--- config.mk ---
export PLATFORM = ihp-sg13g2
export DESIGN_NAME = sd_image_loader
export DESIGN_NICKNAME = d
export VERILOG_FILES = /design/src/rtl/sd_image_loader.sv
export SDC_FILE = /design/constraint.sdc
export NUM_CORES = 1
export LEC_CHECK = 0
export ABC_AREA = 1
export BUFFER_PORTS_ARGS = -buffer_cell sg13g2_buf_2
export CORE_ASPECT_RATIO = 2
export CORE_MARGIN = 25
export CORE_UTILIZATION = 53
export CTS_CLUSTER_SIZE = 7
export DETAILED_ROUTE_END_ITERATION = 10
export MAX_ROUTING_LAYER = Metal4
export PLACE_DENSITY_LB_ADDON = 0.1
export RECOVER_POWER = 25
export SYNTH_ARGS = -nofsm -noshare
export SYNTH_HDL_FRONTEND = slang
export SYNTH_SLANG_ARGS = --single-unit
--- constraint.sdc ---
create_clock -name clk -period 2.34 [get_ports clk]
set_clock_uncertainty 0.1 [all_clocks]
set_input_delay 0.468 -clock clk [delete_from_list [all_inputs] [get_ports clk]]
set_output_delay 0.468 -clock clk [all_outputs]
set_load 0.01 [all_outputs]
--- src/rtl/sd_image_loader.sv ---
// sd_image_loader: fetches a raw little-endian RGB565 image from the SPI SD
// sector reader, packs byte pairs into pixels and streams them into the
// framebuffer write port, reporting done or fail to the controller.
// Build option: define LOADER_CHECKSUM_EN to add the 16-bit byte checksum
// output (mod-2^16 sum of every byte written to the framebuffer).
module sd_image_loader #(
    parameter int PIXELS         = 76800,
    parameter int ADDR_W         = 17,
    parameter int CHUNK_BLOCKS   = 16,
    parameter int TIMEOUT_CYCLES = 50_000_000
) (
    input  logic              clk,
    input  logic              rst_n,
    input  logic              load_req,
    input  logic [31:0]       img_sector,
    output logic              rd_start,
    output logic [31:0]       rd_sector,
    output logic [7:0]        rd_count,
    input  logic [7:0]        rd_data,
    input  logic              rd_valid,
    input  logic              rd_busy,
    input  logic              rd_error,
    output logic              fb_we,
    output logic [ADDR_W-1:0] fb_addr,
    output logic [15:0]       fb_wdata,
    output logic              loading,
    output logic              done,
`ifdef LOADER_CHECKSUM_EN
    output logic [15:0]       checksum,
`endif
    output logic              fail
);

    localparam logic [31:0] TOTAL_BYTES  = 32'(PIXELS * 2);
    localparam logic [31:0] TOTAL_BLOCKS = 32'((PIXELS * 2 + 511) / 512);
    localparam logic [31:0] CHUNK_MAX    = 32'(CHUNK_BLOCKS);
    localparam logic [31:0] TMO_LAST     = 32'(TIMEOUT_CYCLES - 1);

    typedef enum logic [2:0] {
        S_IDLE,
        S_REQ,
        S_WAIT_BUSY,
        S_STREAM,
        S_CHUNK_END,
        S_DONE,
        S_FAIL
    } state_t;

    state_t            state;
    logic [31:0]       cur_sector;
    logic [31:0]       blocks_left;
    logic [ADDR_W-1:0] pix_addr;
    logic [31:0]       byte_total;   // bytes received in this load, padding included
    logic [31:0]       chunk_bytes;  // bytes received in the current reader request
    logic [31:0]       tmo_cnt;
    logic [7:0]        low_byte;
    logic              byte_phase;

    logic [7:0]        chunk;
    logic              tmo_expired;
    logic [31:0]       chunk_len;
    logic [31:0]       chunk_blk;

    // The last request of an image may be shorter than CHUNK_BLOCKS.
    assign chunk       = (blocks_left < CHUNK_MAX) ? blocks_left[7:0] : CHUNK_MAX[7:0];
    assign tmo_expired = (tmo_cnt >= TMO_LAST);
    // rd_count holds the size of the request in flight until the next REQ.
    assign chunk_len   = {15'd0, rd_count, 9'd0};
    assign chunk_blk   = {24'd0, rd_count};

    // Loader FSM: reader handshake, byte packing and framebuffer writes.
    always_ff @(posedge clk or negedge rst_n) begin
        if (!rst_n) begin
            state       <= S_IDLE;
            cur_sector  <= '0;
            blocks_left <= '0;
            pix_addr    <= '0;
            byte_total  <= '0;
            chunk_bytes <= '0;
            tmo_cnt     <= '0;
            low_byte    <= '0;
            byte_phase  <= 1'b0;
            rd_start    <= 1'b0;
            rd_sector   <= '0;
            rd_count    <= '0;
            fb_we       <= 1'b0;
            fb_addr     <= '0;
            fb_wdata    <= '0;
            loading     <= 1'b0;
            done        <= 1'b0;
            fail        <= 1'b0;
`ifdef LOADER_CHECKSUM_EN
            checksum    <= '0;
`endif
        end else begin
            rd_start <= 1'b0;
            fb_we    <= 1'b0;
            done     <= 1'b0;
            case (state)
                S_IDLE: begin
                    // A reader still busy initialising cannot take a request.
                    if (load_req && !rd_busy) begin
                        cur_sector  <= img_sector;
                        blocks_left <= TOTAL_BLOCKS;
                        pix_addr    <= '0;
                        byte_total  <= '0;
                        byte_phase  <= 1'b0;
                        fail        <= 1'b0;
                        loading     <= 1'b1;
`ifdef LOADER_CHECKSUM_EN
                        checksum    <= '0;
`endif
                        state       <= S_REQ;
                    end
                end
                S_REQ: begin
                    rd_start    <= 1'b1;
                    rd_sector   <= cur_sector;
                    rd_count    <= chunk;
                    chunk_bytes <= '0;
                    tmo_cnt     <= '0;
                    state       <= S_WAIT_BUSY;
                end
                S_WAIT_BUSY: begin
                    if (rd_busy) begin
                        tmo_cnt <= '0;
                        state   <= S_STREAM;
                    end else if (rd_error || tmo_expired) begin
                        fail    <= 1'b1;
                        loading <= 1'b0;
                        state   <= S_FAIL;
                    end else begin
                        tmo_cnt <= tmo_cnt + 32'd1;
                    end
                end
                S_STREAM: begin
                    // A byte arriving with the busy fall is consumed first.
                    if (rd_valid) begin
                        chunk_bytes <= chunk_bytes + 32'd1;
                        byte_total  <= byte_total + 32'd1;
                        byte_phase  <= ~byte_phase;
                        tmo_cnt     <= '0;
                        if (!byte_phase) begin
                            low_byte <= rd_data;
                        end else if (byte_total < TOTAL_BYTES) begin
                            // Tail padding of the last sector fails this test.
                            fb_we    <= 1'b1;
                            fb_addr  <= pix_addr;
                            fb_wdata <= {rd_data, low_byte};
                            pix_addr <= pix_addr + 1'b1;
`ifdef LOADER_CHECKSUM_EN
                            checksum <= checksum + {8'd0, rd_data} + {8'd0, low_byte};
`endif
                        end
                    end else begin
                        tmo_cnt <= tmo_cnt + 32'd1;
                    end
                    if (rd_error || (!rd_valid && tmo_expired)) begin
                        fail    <= 1'b1;
                        loading <= 1'b0;
                        state   <= S_FAIL;
                    end else if (!rd_busy) begin
                        state <= S_CHUNK_END;
                    end
                end
                S_CHUNK_END: begin
                    if (chunk_bytes != chunk_len) begin
                        fail    <= 1'b1;
                        loading <= 1'b0;
                        state   <= S_FAIL;
                    end else begin
                        cur_sector  <= cur_sector + chunk_blk;
                        blocks_left <= blocks_left - chunk_blk;
                        if (blocks_left == chunk_blk) begin
                            done    <= 1'b1;
                            loading <= 1'b0;
                            state   <= S_DONE;
                        end else begin
                            state <= S_REQ;
                        end
                    end
                end
                S_DONE:  state <= S_IDLE;
                S_FAIL:  state <= S_IDLE;
                default: state <= S_IDLE;
            endcase
        end
    end

endmodule
-- Word level (Yosys, flattened, before mapping)
Index checks and enable logic that the tools add are counted.
- $add $sub $neg: 6
- magnitude comparators: 3
- equal/unequal tests: 19
- multiplexer cells: 52
- bitwise gates (word level): 1
- reductions and logical operators: 22
- operators by type and width (kind ; count):
    $mux W32 ; 10
    $pmux W32 S2 ; 4
    $add A32 B1 Y32 const B ; 3
    $pmux W32 S3 ; 1
    $mux W17 ; 4
    $pmux W17 S2 ; 1
    $add A32 B8 Y32 ; 1
    $eq A32 B8 Y1 ; 1
    $ge A32 B26 Y1 const B ; 1
    $lt A32 B18 Y1 const B ; 1
    $lt A32 B5 Y1 const B ; 1
    $ne A32 B17 Y1 ; 1
    $sub A32 B8 Y32 ; 1
    $mux W3 ; 7
    $mux W1 ; 20
    $ne A2 B2 Y1 const B ; 9
    $add A17 B1 Y17 const B ; 1
    $pmux W3 S5 ; 1
    $ne A3 B3 Y1 const B ; 4
    $reduce_and A3 Y1 ; 4
    $reduce_and A6 Y1 ; 2
    $mux W8 ; 1
    $pmux W1 S4 ; 2
    $eq A3 B2 Y1 const B ; 2
    other kinds (14) ; 20
- register bits: 267
- input port bits: 46
- output and inout port bits: 78

-- Longest topological paths before layout
Gate-level depths: netlist (run 1).
- word-level depth: 5
- gate-level depth with buffers: 25
- depth with buffers taken out: 25

-- Worst setup path after synthesis (run 1)
OpenSTA, ideal clock, no wires.
- path kind: input -> register
- start point: input load_req
- end point: register byte_total[31]
- library setup time: 119 ps
- arrival: 2162 ps
- setup slack: -41 ps
- stages on the path: 17
- buffers on the path: 1
- path through: nor2b_1 nand2_1 buf_2 nand2_2 nand3_1 nor2_2 nand2_2 nor2_2 nand2_2 nor3_2 nand4_1 nor3_2 nand4_1 nor3_2 and2_1 nor2_1 nor2_2
- cells in the longest elaborated chain, start to end: 3
- RTL lines (item ; RTL line ; source):
    from (decl) ; 14 ; input logic load_req,
    $logic_and A1 B1 Y1 ; 102 ; if (load_req && !rd_busy) begin
    $ne A2 B2 Y1 (no line) ; n/a ;
    $reduce_and A3 Y1 (no line) ; n/a ;
    to (signal assigned) ; 140 ; byte_total <= byte_total + 32'd1;
    to (decl) ; 53 ; logic [31:0] byte_total;
Every way passes these cells.
A chain may end at the register's enable or synchronous reset.

-- Worst setup path in the final report (run 1)
- start point: register rd_count[1]
- end point: register cur_sector[26]
- cells in the longest elaborated chain, start to end: 3
- elaborated cells on any way between the ends: 6
- those cells by class: add/sub (1); eq/ne (2); mux (2); reduce/logical (1)
- RTL lines (item ; RTL line ; source):
    from (decl) ; 18 ; output logic [7:0] rd_count,
    from (signal assigned) ; 119 ; rd_count <= chunk;
    $add A32 B8 Y32 / $ne A32 B17 Y1 (equally long branches) ; 172, 167 ;
    $mux W32 / $ne A2 B2 Y1 (equally long branches) ; n/a ;
    $pmux W32 S2 / $reduce_and A3 Y1 (equally long branches) ; n/a ;
    to (signal assigned) ; 103 ; cur_sector <= img_sector;
    to (signal assigned) ; 172 ; cur_sector <= cur_sector + chunk_blk;
    to (decl) ; 50 ; logic [31:0] cur_sector;
Several ways; a longest one is shown, not always the timed one. The select of a mux whose other input is x is not followed.

==> results of run 1 <==
## synthesized netlist by cell type
cell type,instances
nand2_2,4
and3_1,5
or2_1,1
nor4_1,27
xnor2_1,14
buf_1,45
buf_2,3
nor2_1,197
nand3_1,80
nor3_2,8
buf_4,1
tielo,1
nand3b_1,7
a21o_1,4
inv_4,1
nor2_2,6
inv_1,225
nor2b_2,1
o21ai_1,97
a22oi_1,32
inv_2,3
nand2b_1,21
dfrbpq_1,264
mux2_1,16
nand2_1,205
nor2b_1,15
a21oi_1,98
and2_1,5
a221oi_1,7
nand4_1,25
xor2_1,3
nor3_1,94
## layer usage
layer	vias up	share of wire	global-route usage
Metal3	355	0.37	0.123
Metal2	5174	0.57	0.261
Metal5	-	0	-
Metal1	6048	-	-
Metal4	0	0.052	0.00323
## state kept, by name, summed over array words and instances (netlist names)
name,flops
done,1
state,3
rd_start,1
low_byte,8
blocks_left,32
fb_wdata,16
chunk_bytes,32
pix_addr,17
tmo_cnt,32
rd_sector,32
byte_phase,1
fb_addr,17
rd_count,5
cur_sector,32
fail,1
byte_total,32
fb_we,1
loading,1
## area by class of cell
cell class | count | area share
multi-input combinational | 972 | 0.309
clock inverter | 1 | 0.000253
clock buffer | 49 | 0.0775
inverter | 229 | 0.0439
tie | 3 | 0.000760
timing repair buffer | 417 | 0.117
sequential | 264 | 0.452
## logic make-up (layout without fill, tap and decap cells)
group	Yosys count	after routing
muxes	16	16
other	1	3
and+or+nand+nor	701	701
buffers and inverters	278	696
AOI/OAI and AO/OA	238	238
DFF	264	264
xor gates and xnor gates	17	17
## power by group through the flow
stage,combinational (W),clock [W],sequential (W)
6_report,0.00285,0.00445,0.00812
5_1_grt,0.00323,0.00467,0.00821
4_1_cts,0.00284,0.00449,0.00811
3_5_place_dp,0.00281,0,0.00813
3_3_place_gp,0.00274,0,0.00812
2_1_floorplan,0.00159,0,0.00812
## final timing paths
check                      cells after the start  slack [ns]                     from                         end
hold reg to reg                                2        0.18   fb_addr[1]$_DFFE_PN0P_      fb_addr[1]$_DFFE_PN0P_
setup / recovery                              21       -0.17  rd_count[1]$_DFFE_PN0P_  cur_sector[26]$_DFFE_PN0P_
setup reg to reg                              21       -0.17  rd_count[1]$_DFFE_PN0P_  cur_sector[26]$_DFFE_PN0P_
hold / removal                                 2        0.18   fb_addr[1]$_DFFE_PN0P_      fb_addr[1]$_DFFE_PN0P_
max in group asynchronous                      4        0.86                    rst_n  byte_total[14]$_DFFE_PN0P_
min in group asynchronous                      1        0.41                    rst_n   cur_sector[2]$_DFFE_PN0P_
## through the flow
| step | hold slack (ns) | setup WS [ns] | setup TNS, ns | std cells | total power, W |
|---|---|---|---|---|---|
| after global placement | 0.177 | -0.172 | -1.42 | 1805 | 0.0109 |
| after CTS | 0.188 | -0.0375 | -0.177 | 1901 | 0.0154 |
| after floorplan | 0.168 | -0.0415 | -0.0415 | 1517 | 0.00970 |
| after global routing | 0.198 | -0.389 | -8.24 | 1935 | 0.0161 |
| after detailed placement | 0.180 | -0.161 | -1.62 | 1805 | 0.0109 |
| final | 0.181 | -0.170 | -1.87 | 1935 | 0.0154 |
## timing repair
item,4_1_cts,5_1_grt
endpoints found under the setup margin,27,88
setup buffers,46,46
pin swaps,8,39
gates resized for setup,11,49
## critical path: stages (launching register included)
cell,delay (ns)
dfrbpq_2,0.19
nor2_2,0.04
o21ai_1,0.12
nand2_1,0.10
nand3_1,0.07
nand3_1,0.09
buf_1,0.09
nand2_2,0.04
nand4_1,0.18
buf_4,0.14
nor3_2,0.14
nand3_1,0.17
nor3_2,0.14
nand3_1,0.10
buf_4,0.10
nor3_2,0.09
buf_2,0.11
buf_8,0.08
nand4_1,0.14
nand2_1,0.07
nand2_1,0.05
nand2_1,0.03
==> out/metrics.csv, run 1 <==
metric;value;unit
status;finished with violations;
failing checks;setup timing;
Metal4 routed WL;2510;µm
largest family of logic cells by synthesized area;simple AND/OR/NAND/NOR gates;
Top Ports;124;
max_slew headroom;0.849;
Least-Margin Pin Slew;0.379;ns
Max Slew Vio Count;0;
# diodes;0;
Chip Height;346;µm
sequential share of power;0.527;
most frequent cells in the layout;buf_1, dfrbpq_1, inv_1;
clock share of power;0.289;
max-fanout violation count;0;
Yosys cell types;32;
most common cell after layout, fill and taps aside;buf_1;
first-iteration detailed-routing DRC count;713;
post-synthesis compound-gate area fraction;0.0977;
crit-path max FO;8;
antenna violations before repair;0;
internal power;0.0118;W
first-pass GRT wire length;76000;µm
die area;68500;µm²
worst skew pair latency;0.26;ns
antenna-violating nets left;0;
CP required;2.38;ns
Avg WL per Cell;25.1;µm
unrepaired setup endpoints after global routing;yes;
Area Overhead vs Synth;23.4;%
Core Box Area;42900;µm²
CTS Hold Bufs;0;
Design Area, Final;28700;µm²
FF+latch area;13000;µm²
number of synthesized register bits;264;
WS Path Type;flop to flop;
largest net degree at the start of global routing;9;
crit path launch type;flop;
post-detail-place hpwl;36600;µm
Metal3 wire len;18100;µm
clk root buf;buf_16;
setup ws final;-0.170;ns
routed vias;11600;
Final setup viols;18;
Tcrit/Tclk final;1.07;
gr ovfl total;0;
share of total power in combinational logic;0.185;
syn avg cell area;15.3;µm²
num tapcells;0;
sequential area share after synthesis;0.557;
area occupied by multi-input gates;8850;µm²
pwr/cell area;538;nW/µm²
die width;198;µm
Post-Syn Instances;1515;
maximum root-to-sink buffer count;3;
row count;77;
total of max-cap violations;0;
switching pwr;0.00359;W
Min Clock Period, post-route;2.51;ns
H-tree depth;3;
vias in the first global route;11500;
Leak;1060;nW
Tot GR Track Use;0.128;
CTS Buf Count;47;
Max Freq;398;MHz
simple-gate share of the synthesized area;0.252;
Synth Cell Area;23200;µm²
share of layout cells above drive strength 1;0.135;
Max VDD drop;7700;µV
Final Routed Wirelength;48500;µm
post-synthesis mux area share;0.0125;
Final Core Density;0.668;
top post-synthesis cells by area;dfrbpq_1, nand2_1, nor2_1;
Hold Crit Class;flop to flop;
vias per cell;5.98;
Yosys top cell by area;dfrbpq_1;
top cell type's share of synthesized area;0.557;
Hold Fails Final Rpt;0;
CP Capture Type;flop;
Ys Warns;1;
critical path arrival;2.55;ns
clk sinks;264;
Metal2 Wirelength;27800;µm
Final nets;1980;
Clock transition at path regs;0.02;ns
XOR/XNOR Fraction of Synth Area;0.0106;
residual DRC count;0;
port bufs;120;
Post-Place Cell Area;25600;µm²
DRT Pass-1 Iters;5;
CTS tree;built;
fill count;2155;
initial core utilization;0.541;
routability cong.;0.646;
Sw Ratio;0.233;
Power figures use the tool's default switching activity.
==> run 2, diff against run 1 <==
==> constraint.sdc (replaced) <==
create_clock -name clk -period 2.3 [get_ports clk]
set_clock_uncertainty 0.1 [all_clocks]
set_input_delay 0.46 -clock clk [delete_from_list [all_inputs] [get_ports clk]]
set_output_delay 0.46 -clock clk [all_outputs]
set_load 0.01 [all_outputs]
==> run 2 against run 1 <==
The run still ends with setup timing unresolved. Cell area increased by 1.3%. Utilization up 0.85 points. Sequential power grew 2%. Routed wire length is 1.1% higher. Via count increased by 1.7%. Total power grew 2.2%. Worst hold slack better by 0.0012 ns. Cell count grew 1.4%. First-iteration DRC count increased by 14%. Sequential share of layout area shrank 0.57 points. Critical path depth fell by 1.
==> out/metrics.csv, run 2 (same netlist as run 1, synthesis figures left out) <==
metric;value;unit;change
status;finished with violations;;
failing checks;setup timing;;
Final nets;2007;;+1.4%
vias in the first global route;11400;;-0.31%
num tapcells;0;;unchanged
residual DRC count;0;;unchanged
Min Clock Period, post-route;2.46;ns;-0.0522 ns
critical path arrival;2.50;ns;-0.05 ns
Hold Crit Class;flop to flop;;
largest net degree at the start of global routing;9;;unchanged
max-fanout violation count;0;;unchanged
max_slew headroom;0.835;;-0.0141
Metal3 wire len;17600;µm;-2.9%
clk root buf;buf_16;;
Hold Fails Final Rpt;0;;unchanged
antenna violations before repair;0;;unchanged
Avg WL per Cell;25.0;µm;-0.24%
Chip Height;346;µm;unchanged
Metal4 routed WL;2990;µm;+19%
DRT Pass-1 Iters;5;;unchanged
worst skew pair latency;0.26;ns;about the same
Final Routed Wirelength;49100;µm;+1.1%
Tot GR Track Use;0.130;;+0.00107
pwr/cell area;543;nW/µm²;+0.90%
crit-path max FO;5;;-3
setup ws final;-0.157;ns;+0.0122 ns
most common cell after layout, fill and taps aside;buf_1;;
clk sinks;264;;unchanged
post-detail-place hpwl;37000;µm;+1.0%
Max Freq;407;MHz;+2.1%
maximum root-to-sink buffer count;3;;unchanged
Final setup viols;19;;+1
Pwr Total;0.0158;W;+2.2%
Core Box Area;42900;µm²;unchanged
# diodes;0;;unchanged
gr ovfl total;0;;unchanged
most frequent cells in the layout;buf_1, dfrbpq_1, inv_1;;
routability cong.;0.646;;+0.11%
Max Slew Vio Count;0;;unchanged
share of layout cells above drive strength 1;0.153;;+0.0180
routed vias;11800;;+1.7%
antenna-violating nets left;0;;unchanged
Metal2 Wirelength;28400;µm;+2.1%
CTS Buf Count;47;;unchanged
Leak;1050;nW;-0.84%
Top Ports;124;;unchanged
Clock transition at path regs;0.02;ns;about the same
die area;68500;µm²;unchanged
Least-Margin Pin Slew;0.415;ns;+0.0353 ns
first-pass GRT wire length;76400;µm;+0.53%
Tcrit/Tclk final;1.07;;-0.00406
Max VDD drop;28600;µV;+270%
Area Overhead vs Synth;25.0;%;
Final Non-Filler Cells;1962;;+1.4%
initial core utilization;0.541;;unchanged
WS Path Type;flop to flop;;
row count;77;;unchanged
port bufs;120;;unchanged
die width;198;µm;unchanged
CP required;2.34;ns;-0.04 ns
CTS tree;built;;
crit path launch type;flop;;
unrepaired setup endpoints after global routing;yes;;
placed insts;1820;;+0.83%
H-tree depth;3;;unchanged
post-place setup slack;-0.143;ns;+0.0178 ns
vias per cell;6.00;;+0.31%
total of max-cap violations;0;;unchanged
CP Capture Type;flop;;
CTS Hold Bufs;0;;unchanged
first-iteration detailed-routing DRC count;812;;+14%
## run 2: through the flow
step                      hold slack, ns  setup TNS, ns  cell area, µm²   util
final                              0.183          -1.93           29000  0.677
after global routing               0.201          -6.85           29000  0.677
after CTS                          0.188        -0.0559           28600  0.666
after global placement             0.176         -0.363           25700  0.600
after detailed placement           0.180         -0.869           25700  0.600
after floorplan                    0.168        -0.0556           23300      -
## run 2: metal layers
metal   up-vias  track usage  share of wire
Metal3      404        0.119           0.36
Metal5        -            -              0
Metal2     5281        0.268           0.58
Metal4        0      0.00450          0.061
Metal1     6090            -              -
## run 2: power by group
part           internal [W]  switching [W]  total, W
Sequential          0.00779       0.000458   0.00825
Combinational       0.00117        0.00181   0.00298
Clock               0.00310        0.00143   0.00453
## run 2: critical path, cell delays in order, from the launching register on
cell      delay, ns
dfrbpq_2       0.19
nand2_2        0.06
o21ai_1        0.14
nand2_2        0.09
nand3_1        0.06
nand3_1        0.10
nand2_1        0.07
nand4_1        0.17
buf_4          0.14
nor3_2         0.13
nand3_1        0.12
buf_1          0.10
nor3_2         0.11
nand3_1        0.18
nor3_2         0.13
buf_8          0.12
buf_8          0.08
nand3_1        0.09
nand2_1        0.06
nand3_1        0.07
nand2_1        0.04
## run 2: cell type report
cell class	instances	area (µm²)
Tie cell	3	21.8
Clock inverter	1	7.26
Clock buffer	49	2220
Sequential cell	264	13000
Timing Repair Buffer	444	3580
Multi-Input combinational cell	972	8970
Inverter	229	1270
Fill cell	2095	13900
## run 2: worst paths after layout
| path | start | slack [ns] | to | cells past startpoint |
|---|---|---|---|---|
| max | rd_count[0]$_DFFE_PN0P_ | -0.16 | cur_sector[25]$_DFFE_PN0P_ | 20 |
| max reg2reg | rd_count[0]$_DFFE_PN0P_ | -0.16 | cur_sector[25]$_DFFE_PN0P_ | 20 |
| min | fb_addr[5]$_DFFE_PN0P_ | 0.18 | fb_addr[5]$_DFFE_PN0P_ | 2 |
| min reg2reg | fb_addr[5]$_DFFE_PN0P_ | 0.18 | fb_addr[5]$_DFFE_PN0P_ | 2 |
| max in group asynchronous | rst_n | 0.69 | tmo_cnt[19]$_DFFE_PN0P_ | 4 |
| min in group asynchronous | rst_n | 0.47 | cur_sector[25]$_DFFE_PN0P_ | 1 |
## run 2: repair_timing
| item | CTS | global route |
|---|---|---|
| hold endpoints to repair | 0 | 0 |
| setup buffers | 66 | 43 |
| pin swaps | 5 | 58 |
| setup endpoints to repair | 19 | 75 |
| gates resized for setup | 16 | 87 |
==> run 3, diff against run 2 <==
--- a/config.mk
+++ b/config.mk
@@ -9,7 +9,7 @@
 export BUFFER_PORTS_ARGS = -buffer_cell sg13g2_buf_2
 export CORE_ASPECT_RATIO = 2
 export CORE_MARGIN = 25
-export CORE_UTILIZATION = 53
+export CORE_UTILIZATION = 55
 export CTS_CLUSTER_SIZE = 7
 export DETAILED_ROUTE_END_ITERATION = 10
 export MAX_ROUTING_LAYER = Metal4
==> constraint.sdc (replaced) <==
create_clock -name clk -period 2.5 [get_ports clk]
set_clock_uncertainty 0.1 [all_clocks]
set_input_delay 0.5 -clock clk [delete_from_list [all_inputs] [get_ports clk]]
set_output_delay 0.5 -clock clk [all_outputs]
set_load 0.01 [all_outputs]
==> run 3 against run 2 <==
Count of clock-buffer cells in the layout stayed put. The flow now finishes without violations. Critical path type unchanged. Die area shrank 2.9%. Global-route usage decreased by 0.32 points. Critical endpoint is now rd_sector[21]$_DFFE_PN0P_. Routed wire length shrank 4.9%.
==> out/metrics.csv, run 3 (same netlist as run 1, synthesis figures left out) <==
metric;value;unit;change
status;complete, no violations;;
most common cell after layout, fill and taps aside;dfrbpq_1;;
max-fanout violation count;0;;unchanged
Chip Height;341;µm;-1.6%
Final Routed Wirelength;46700;µm;-4.9%
Clock transition at path regs;0.02;ns;about the same
routability cong.;0.635;;-1.7%
post-detail-place hpwl;36200;µm;-2.2%
die width;195;µm;-1.4%
vias per cell;6.10;;+1.7%
most frequent cells in the layout;dfrbpq_1, inv_1, nand2_1;;
WS Path Type;flop to flop;;
share of layout cells above drive strength 1;0.133;;-0.0201
critical path arrival;2.47;ns;-0.03 ns
Pwr Total;0.0144;W;-8.7%
Hold Crit Class;flop to flop;;
CTS Buf Count;47;;unchanged
setup ws final;0.0607;ns;+0.218 ns
Leak;1020;nW;-2.9%
row count;76;;-1.3%
fill count;2043;;-2.5%
Min Clock Period, post-route;2.44;ns;-0.0180 ns
clock share of power;0.288;;about the same
residual DRC count;0;;unchanged
Top Ports;124;;unchanged
gr ovfl total;0;;unchanged
Critical path origin;state[0]$_DFFE_PN0P_;;
max_slew headroom;0.865;;+0.0307
Area Overhead vs Synth;20.2;%;
Final setup viols;0;;-19
worst skew pair latency;0.26;ns;about the same
internal power;0.0110;W;-8.4%
CP Capture Type;flop;;
post-place setup slack;0.0663;ns;+0.209 ns
Hold Fails Final Rpt;0;;unchanged
sequential share of power;0.528;;+0.004
Hold Startpoint;fb_addr[16]$_DFFE_PN0P_;;
Tcrit/Tclk final;0.976;;-0.0927
num tapcells;0;;unchanged
total of max-cap violations;0;;unchanged
Max VDD drop;6490;µV;-77%
vias in the first global route;10900;;-4.5%
antenna-violating nets left;0;;unchanged
first-pass GRT wire length;73000;µm;-4.4%
worst r2r src;state[0]$_DFFE_PN0P_;;
crit path launch type;flop;;
hold path endpoint;fb_addr[16]$_DFFE_PN0P_;;
Final nets;1890;;-5.8%
Tot GR Track Use;0.126;;-0.00316
Sw Ratio;0.232;;-0.00281
largest net degree at the start of global routing;9;;unchanged
Worst R2R Setup Slack;0.06;ns;+0.22 ns
clk sinks;264;;unchanged
cell count of the worst reg-to-reg path;20;;unchanged
first-iteration detailed-routing DRC count;771;;-5.0%
Core Box Area;41500;µm²;-3.2%
Least-Margin Pin Slew;0.338;ns;-0.0770 ns
Max Slew Vio Count;0;;unchanged
reg2reg end;rd_sector[21]$_DFFE_PN0P_;;
pwr/cell area;516;nW/µm²;-5.0%
die area;66500;µm²;-2.9%
routed vias;11300;;-4.4%
share of total power in combinational logic;0.183;;-0.006
switching pwr;0.00334;W;-9.8%
port bufs;120;;unchanged
hold depth;2;;unchanged
antenna violations before repair;0;;unchanged
crit-path max FO;8;;+3
initial core utilization;0.559;;+0.0181
CTS Hold Bufs;0;;unchanged
# diodes;0;;unchanged
unrepaired setup endpoints after global routing;yes;;
DRT Pass-1 Iters;5;;unchanged
H-tree depth;3;;unchanged
Max Freq;410;MHz;+0.74%
clk root buf;buf_16;;
maximum root-to-sink buffer count;3;;unchanged
CTS tree;built;;
Avg WL per Cell;25.3;µm;+1.2%
CP required;2.53;ns;+0.19 ns
==> run 3: changes by cell type in the layout (fill, tap and decap cells not counted), moves of 4 or more <==
| cell | change |
|---|---|
| buf_1 | -109 |
| buf_4 | -6 |
| dfrbpq_1 | +7 |
| dfrbpq_2 | -7 |
| nand2_1 | +16 |
| nand2_2 | -16 |
| nor2_1 | +16 |
| nor2_2 | -16 |
| nor3_1 | +4 |
| nor3_2 | -4 |
==> run 3: repair_timing <==
| action | in CTS | in global routing |
|---|---|---|
| gates resized for setup | 0 | 48 |
| setup endpoints to repair | 0 | 62 |
| setup buffers | 0 | 45 |
==> run 3: worst max path at each step <==
stage | end | slack, ns
floorplan | byte_total[31]$_DFFE_PN0P_ | 0.09
global placement | byte_total[31]$_DFFE_PN0P_ | 0.10
detailed placement | byte_total[31]$_DFFE_PN0P_ | 0.07
CTS | blocks_left[26]$_DFFE_PN0P_ | 0.03
global route | cur_sector[30]$_DFFE_PN0P_ | -0.13
finish | rd_sector[21]$_DFFE_PN0P_ | 0.06
==> run 3: final cells by class <==
type | instances | area [µm²] | share of cell area
Clock buffer | 49 | 2220 | 0.0797
Sequential cell | 264 | 12900 | 0.464
Timing Repair Buffer | 327 | 2640 | 0.0946
Tie cell | 3 | 21.8 | 0.000780
Inverter | 229 | 1260 | 0.0453
Multi-Input combinational cell | 972 | 8810 | 0.316
Clock inverter | 1 | 7.26 | 0.000260
==> run 3: worst max-delay path, stage by stage (launching register included) <==
cell,delay (ns)
dfrbpq_2,0.21
inv_4,0.03
nor2_1,0.15
inv_2,0.08
buf_1,0.08
buf_1,0.06
buf_1,0.07
buf_1,0.06
buf_1,0.06
buf_1,0.07
buf_1,0.07
buf_1,0.06
buf_1,0.06
buf_1,0.06
buf_1,0.06
nor2_1,0.27
buf_1,0.23
buf_1,0.21
buf_1,0.19
nor2_1,0.06
a21oi_1,0.06
==> run 3: layer usage <==
metal	up-vias	GRT usage	routed length, µm
Metal1	5873	-	-
Metal2	5125	0.260	27400
Metal3	261	0.117	17400
Metal4	0	0.00446	1860
Metal5	-	-	0
==> run 3: through the flow <==
| stage | hold WS [ns] | instance area, µm² | cells | util | setup TNS (ns) |
|---|---|---|---|---|---|
| finish | 0.186 | 27900 | 1845 | 0.672 | 0 |
| global route | 0.203 | 27900 | 1845 | 0.672 | -1.70 |
| CTS | 0.189 | 27400 | 1800 | 0.661 | 0 |
| detailed placement | 0.182 | 25200 | 1750 | 0.607 | 0 |
| global placement | 0.177 | 25200 | 1750 | 0.607 | 0 |
| floorplan | 0.168 | 23200 | 1517 | - | 0 |
==> run 3: power groups by stage <==
stage                     clock network (W)  logic (W)  registers, W
after floorplan                           0    0.00149       0.00760
after global placement                    0    0.00251       0.00760
after detailed placement                  0    0.00257       0.00762
after CTS                           0.00418    0.00258       0.00759
after global routing                0.00433    0.00296       0.00769
final                               0.00415    0.00264       0.00760
